**src/rtl/reg_file_syscall_pkg.sv**
```systemverilog
// Shared constants for the MIPS register file and its syscall-side state.
package reg_file_syscall_pkg;

  localparam int unsigned DATA_W   = 32;
  localparam int unsigned ADDR_W   = 5;
  localparam int unsigned NUM_REGS = 32;

  localparam logic [ADDR_W-1:0] REG_ZERO = 5'd0;
  localparam logic [ADDR_W-1:0] REG_V0   = 5'd2;
  localparam logic [ADDR_W-1:0] REG_A0   = 5'd4;
  localparam logic [ADDR_W-1:0] REG_RA   = 5'd31;

  localparam logic [DATA_W-1:0] DISP_CODE_DEFAULT = 32'h0000_0022;

endpackage

```
**src/rtl/reg_file_syscall_monitor.sv**
```systemverilog
// Syscall monitor: display latch, pause decode and saturating pause-cycle counter.
module reg_file_syscall_monitor
  import reg_file_syscall_pkg::*;
#(
  parameter logic [DATA_W-1:0] DISP_CODE = DISP_CODE_DEFAULT,
  parameter int unsigned       CNT_W     = 16
) (
  input  logic              clk,
  input  logic              rst,
  input  logic              syscall,
  input  logic              go,
  input  logic [DATA_W-1:0] r1_out,
  input  logic [DATA_W-1:0] r2_out,
  output logic [DATA_W-1:0] led_data,
  output logic [CNT_W-1:0]  pause_cnt
);

  logic [DATA_W-1:0] led_q, led_d;
  logic [CNT_W-1:0]  cnt_q, cnt_d;
  logic              disp_hit;
  logic              paused;

  // Must match the PC-enable logic exactly: a display syscall never pauses.
  assign disp_hit = syscall && (r1_out == DISP_CODE);
  assign paused   = syscall && (r1_out != DISP_CODE) && !go;

  always_comb begin
    led_d = led_q;
    cnt_d = cnt_q;
    if (disp_hit) begin
      led_d = r2_out;
    end
    if (paused && (cnt_q != {CNT_W{1'b1}})) begin
      cnt_d = cnt_q + 1'b1;
    end
  end

  always_ff @(posedge clk or posedge rst) begin
    if (rst) begin
      led_q <= '0;
      cnt_q <= '0;
    end else begin
      led_q <= led_d;
      cnt_q <= cnt_d;
    end
  end

  assign led_data  = led_q;
  assign pause_cnt = cnt_q;

endmodule

```
**src/rtl/reg_file_syscall.sv**
```systemverilog
// 32x32 MIPS general register file with syscall display latch and pause counter.
module reg_file_syscall
  import reg_file_syscall_pkg::*;
#(
  parameter logic [DATA_W-1:0] DISP_CODE = DISP_CODE_DEFAULT,
  parameter int unsigned       CNT_W     = 16,
  parameter bit                DBG_EN    = 1'b1
) (
  input  logic              clk,
  input  logic              rst,
  input  logic              we,
  input  logic [ADDR_W-1:0] r1_addr,
  input  logic [ADDR_W-1:0] r2_addr,
  input  logic [ADDR_W-1:0] w_addr,
  input  logic [DATA_W-1:0] din,
  input  logic              syscall,
  input  logic              go,
  output logic [DATA_W-1:0] r1_out,
  output logic [DATA_W-1:0] r2_out,
  input  logic [ADDR_W-1:0] dbg_addr,
  output logic [DATA_W-1:0] dbg_data,
  output logic [DATA_W-1:0] led_data,
  output logic [CNT_W-1:0]  pause_cnt
);

  logic [DATA_W-1:0] regs_q [NUM_REGS];

  // Writes to address 0 are dropped; that covers $zero and the upstream error code.
  always_ff @(posedge clk or posedge rst) begin
    if (rst) begin
      for (int i = 0; i < NUM_REGS; i++) begin
        regs_q[i] <= '0;
      end
    end else if (we && (w_addr != REG_ZERO)) begin
      regs_q[w_addr] <= din;
    end
  end

  function automatic logic [DATA_W-1:0] rd(input logic [ADDR_W-1:0] addr);
    return (addr == REG_ZERO) ? '0 : regs_q[addr];
  endfunction

  // No write bypass: same-cycle reads see the pre-edge value.
  assign r1_out = rd(r1_addr);
  assign r2_out = rd(r2_addr);

  if (DBG_EN) begin : g_dbg
    assign dbg_data = rd(dbg_addr);
  end else begin : g_no_dbg
    assign dbg_data = '0;
  end

  reg_file_syscall_monitor #(
    .DISP_CODE (DISP_CODE),
    .CNT_W     (CNT_W)
  ) u_syscall_monitor (
    .clk       (clk),
    .rst       (rst),
    .syscall   (syscall),
    .go        (go),
    .r1_out    (r1_out),
    .r2_out    (r2_out),
    .led_data  (led_data),
    .pause_cnt (pause_cnt)
  );

endmodule

```
**config.mk**
```make
export PLATFORM = asap7
export DESIGN_NAME = reg_file_syscall
export DESIGN_NICKNAME = d
export VERILOG_FILES = /design/src/rtl/reg_file_syscall_pkg.sv /design/src/rtl/reg_file_syscall_monitor.sv /design/src/rtl/reg_file_syscall.sv
export SDC_FILE = /design/constraint.sdc
export NUM_CORES = 2
export LEC_CHECK = 0
export ABC_AREA = 0
export BUFFER_PORTS_ARGS = -buffer_cell BUFx2_ASAP7_75t_R
export CORE_MARGIN = 1
export CORE_UTILIZATION = 40
export CORNER = BC
export CTS_CLUSTER_DIAMETER = 8
export DETAILED_ROUTE_END_ITERATION = 8
export GPL_TIMING_DRIVEN = 0
export HOLD_SLACK_MARGIN = 10.0
export PLACE_DENSITY_LB_ADDON = 0.15
export SLEW_MARGIN = 20
export SYNTH_ARGS = -nofsm -noshare
export SYNTH_HDL_FRONTEND = slang
export SYNTH_SLANG_ARGS = --single-unit
```
**constraint.sdc**
```tcl
# times in ps, capacitances in fF
create_clock -name clk -period 3360 [get_ports clk]
set_input_delay 672 -clock clk [delete_from_list [all_inputs] [get_ports clk]]
set_output_delay 672 -clock clk [all_outputs]
set_load 10 [all_outputs]
```
# == Word-level counts from Yosys, hierarchy flattened ==
# Index checks and enable logic that the tools add are counted.
# op_classes
n_addsub,1
n_bitwise,4
muxes,15
n_reduce_logical,11
n_eq_ne,3
magnitude_cmp,5
# op_table
op,count
$bwmux 1024,1
$bmux 32 s5,3
$mux 32,10
$demux 32 s5,1
$eq 32x6->1 const B,1
$ne 32x6->1 const B,1
$ge 6x6->1 const B,4
$not 5->6,4
$add 16x1->16 const B,1
$ne 16x16->1 const B,1
$logic_not 5->1,3
$logic_and 1x1->1,6
$lt 6x1->1 const B,1
$reduce_bool 5->1,1
$logic_not 1->1,1
# word_totals
regBits,1072
output_inout_bits,144
elab_cells,73
in_bits,57

# == Longest topological paths before layout ==
# logic_depth
word_depth,9
depth_mapped,16
mapped_depth_nobuf,11

# == Cells and area by module ==
# Synthesis repeated with hierarchy kept, for this count alone.
# unflattened
hier_cells,8760
area_unflattened_um2,1122.179
# modules_own_cells
mod,n_inst,cells_per_inst,area_each_um2
reg_file_syscall,1,8523,1087.274
reg_file_syscall_monitor,1,237,34.905

# == Least setup slack after synthesis ==
# No wires, ideal clock.
# synth_timing
path_kind,in2out
startpoint,input port r2_addr[0]
endpoint,output port r2_out[13]
t_required_ps,2688.0
t_arrival_ps,894.0
stages,9
slack_ps,1794.0
n_path_buf,4
cell_sequence,BUFx2 -> BUFx2 -> BUFx2 -> BUFx2 -> NAND2x1 -> OA211x2 -> OR3x1 -> AO33x2 -> AO21x1
# synth_via
elab_chain_cells,5
word_cells_on_any_way,6
classes_between,4 x mux; 1 x bitwise; 1 x reduce/logical
# synth_lines
item,line,text
start: declaration,reg_file_syscall.sv:13,"input logic [ADDR_W-1:0] r2_addr,"
$not 5->6 (not written as such),reg_file_syscall.sv:40,return (addr == REG_ZERO) ? '0 : regs_q[addr];
$bmux 32 s5,reg_file_syscall.sv:40,
$mux 32 (not written as such) (2 in a row),reg_file_syscall.sv:40,
$mux 32 (*),reg_file_syscall.sv:40,
end: declaration,reg_file_syscall.sv:19,"output logic [DATA_W-1:0] r2_out,"
# Mark *: on every way between the ends. The rest lies on a longest branch, timed or not. The select of a mux whose other input is x is not followed.

# == Worst setup path in the final report ==
# layout_timing
startpoint,input port r2_addr[0]
endpoint,output port r2_out[2]
# The elaborated chain is that of the path after synthesis.

==> flow_summary.json <==
{
  "status": "complete, no violations",
  "timing.max_slew.rel_slack": 0.553,
  "num_vias": 127594,
  "gr-max-usage-layer": "M2",
  "clk_path_buf_depth": 4,
  "clock-sinks": 1040,
  "grt_use_m2": 0.483,
  "track_usage": 0.286,
  "setup_viol": 0,
  "via_per_inst": 11.6,
  "grt_pass1_wl_mm": 92.5,
  "drv_slew": 0,
  "clock_skew_ps": 15.3,
  "wl_mm": 76.6,
  "num_antenna_cells": 0,
  "slowest_delay_ps": 47,
  "drt-pass1-iter-count": 8,
  "p_per_area_mw_per_mm2": 1700,
  "synth_comb_area_leader": "compound AO/OA/AOI/OAI gates",
  "cp_common_cell": "BUFx2",
  "die-area_mm2": 0.00303,
  "path_buf_inv": 5,
  "hold_viol": 0,
  "critPathMaxFanout": 10,
  "crit_family": "buffers and inverters",
  "regArea_um2": 394,
  "fp.dieH_um": 55.0,
  "cp.required_ps": 2688,
  "yosysWarnings": 1,
  "m4_usage": 0.248,
  "p_int_uw": 1340,
  "ir_drop_mv": 0.844,
  "p_clk_frac": 0.319,
  "ys_ff_latch": 1040,
  "fp.coreArea_mm2": 0.00280,
  "comb_power_share": 0.359,
  "max_freq_ghz": 0.581,
  "overflow": 0,
  "nFillCells": 14876,
  "dp_hpwl_mm": 57.2,
  "fin_nets": 10404,
  "io_buffers": 190,
  "synth_xor_area_frac": 0.000881,
  "fin_util": 0.454,
  "cts_made_buffers": 98,
  "seq_area_frac_synth": 0.350,
  "cts_resized": 0,
  "worstRegToRegCells": 11,
  "placed_area_mm2": 0.00121,
  "num_rows": 196,
  "p_switching_uw": 825,
  "synth-compound-area-share": 0.334,
  "wl_per_cell_um": 6.95,
  "die_w_um": 55.0,
  "drv_cap": 0,
  "cts_tree": "done",
  "htree_levels": 3,
  "postCtsSetupBuffers": 0,
  "io_pins": 201,
  "rsz0062_at_grt": "false",
  "clk_pin_slew_worst_paths_ps": 12,
  "drive_above_1_share": 0.385,
  "power_uw": 2160,
  "power_frac_seq": 0.322,
  "critPathCaptureType": "output pin",
  "setup-tns-final_ps": 0,
  "multiInputGateArea_um2": 630,
  "drc": 0,
  "rr_startpoint": "regs_q[844]",
  "power.leakage_uw": 0.711,
  "period_share": 0.512,
  "hold_path.class": "reg -> reg",
  "start_util": 0.401,
  "tightest_slew_ps": 143,
  "crit_chain": "BUFx2, BUFx2, BUFx2, BUFx2, OA211x2, OR3x1, AO32x1, OA21x2, BUFx2",
  "critPathLaunchType": "primary input",
  "holdCritStartpoint": "u_syscall_monitor.pause_cnt[4]",
  "root_buffer": "BUFx16f",
  "synth_flop_cell": "DFFASRHQNx1",
  "avgSynthCellArea_um2": 0.125,
  "netlist_area_mm2": 0.00113,
  "gp_congestion": 0.897,
  "crit_slowest_cell": "BUFx2",
  "async_reset_ff_frac": 1.00,
  "min_period_ps": 1722,
  "min_path_cells": 1,
  "syn_inst": 8991,
  "synth-simple-area-share": 0.225,
  "path_class": "in -> out",
  "critPathLaunch": "r2_addr[0]",
  "ys_types": 42,
  "crit_arrival_ps": 1050,
  "drt_iter0_drc": 5759,
  "ant_nets": 0,
  "final_area_mm2": 0.00127,
  "critical_path_depth": 9,
  "synthAdderAreaFrac": 0,
  "p_sw_frac": 0.381,
  "cts_hold_buf": 0,
  "grtUsagem3": 0.475,
  "clk_latency_ps": 107,
  "syn2layout_area_growth_pct": 13.2,
  "first_global_vias": 93018,
  "grt_max_degree": 51
}
==> stage by stage <==
step                hold slack [ps]  std cells  worst slack [ps]
floorplan                      40.2      10030               674
global placement               42.6      10810              -125
detailed placement             43.0      10837              1671
CTS                            43.3      11012              1671
global route                   44.8      11012              1668
finish                         43.2      11012              1638
==> state kept, by name (all words and copies together) (netlist names) <==
signal / count
u_syscall_monitor.led_data: 32
regs_q: 992
u_syscall_monitor.pause_cnt: 16
==> per-layer routing <==
layer	routed length [um]	share of wire
M2	17700	0.23
M3	29100	0.38
M4	16600	0.22
M5	10300	0.14
M6	2470	0.032
M7	321	0.0042
==> layout make-up <==
class                      count  area share
buffer                       974      0.0583
sequential                  1040       0.310
clock inverter                62      0.0142
clock buffer                 113      0.0353
tap                          590      0.0135
inverter                     621      0.0214
timing repair buffer         217      0.0177
multi-input combinational   6355       0.494
tie                         1040      0.0357
==> logic make-up after synthesis <==
| kind of cell | count (synthesis) |
|---|---|
| flip-flops | 1040 |
| XOR/XNOR | 6 |
| buffers and inverters | 1595 |
| AO/OA/AOI/OAI | 3475 |
| AND/OR/NAND/NOR | 2874 |
| other | 1 |
==> placed cells by master (no fill, tap or decap), types with 20 or more instances in the layout <==
master	synthesis	layout
NAND2x1	1960	1960
OA211x2	1314	1314
OA21x2	1185	1185
BUFx2	893	1088
DFFASRHQNx1	1040	1040
TIEHIx1	1	1040
AO21x1	703	703
INVx1	619	618
OR3x1	491	491
AND3x1	153	153
NOR2x1	104	104
BUFx24	0	92
OAI21x1	70	70
AND2x2	67	67
OR4x1	49	49
BUFx3	47	47
AOI211x1	41	41
AO32x1	36	36
BUFx16f	0	36
AO221x1	31	31
AOI21x1	30	30
BUFx6f	20	20
OR2x2	20	20
==> cell usage after synthesis (20+ instances only) <==
master          n  share of area
OR2x2          20         0.0016
AO21x1        703          0.055
NAND2x1      1960           0.15
AO221x1        31         0.0040
OAI21x1        70         0.0073
AND3x1        153          0.012
OR3x1         491          0.038
OR4x1          49         0.0044
AND2x2         67         0.0052
AOI211x1       41         0.0064
AO32x1         36         0.0037
AOI21x1        30         0.0031
DFFASRHQNx1  1040           0.35
BUFx6f         20         0.0026
OA21x2       1185           0.11
BUFx2         893          0.058
NOR2x1        104         0.0081
OA211x2      1314           0.14
INVx1         619          0.024
BUFx3          47         0.0037
==> worst paths after layout <==
path / end / slack [ps]
worst min register to register: u_syscall_monitor.pause_cnt[4] / 43
worst max-delay path: r2_out[2] / 1638
min in group asynchronous: regs_q[817] / 572
worst min-delay path: u_syscall_monitor.pause_cnt[4] / 43
worst max register to register: u_syscall_monitor.pause_cnt[4] / 2939
max in group asynchronous: regs_q[104] / 2507
==> worst register-to-register path, stage delays in order (launching register included) <==
cell and delay, ps:
DFFASRHQNx1 65, NAND2x1 13, OA211x2 27, OR3x1 27
AO32x1 36, AO33x2 38, OR5x1 39, OR3x1 36
OR5x1 59, BUFx6f 32, AND3x1 19, XNOR2x1 9
==> power groups by stage <==
stage          Clock (uW)  Combinational (uW)  Sequential [uW]
2_1_floorplan           0                 572              709
4_1_cts               686                 732              688
3_3_place_gp            0                 720              773
5_1_grt               703                 762              694
6_report              691                 776              697
3_5_place_dp            0                 730              697
Power figures use the tool's default switching activity.
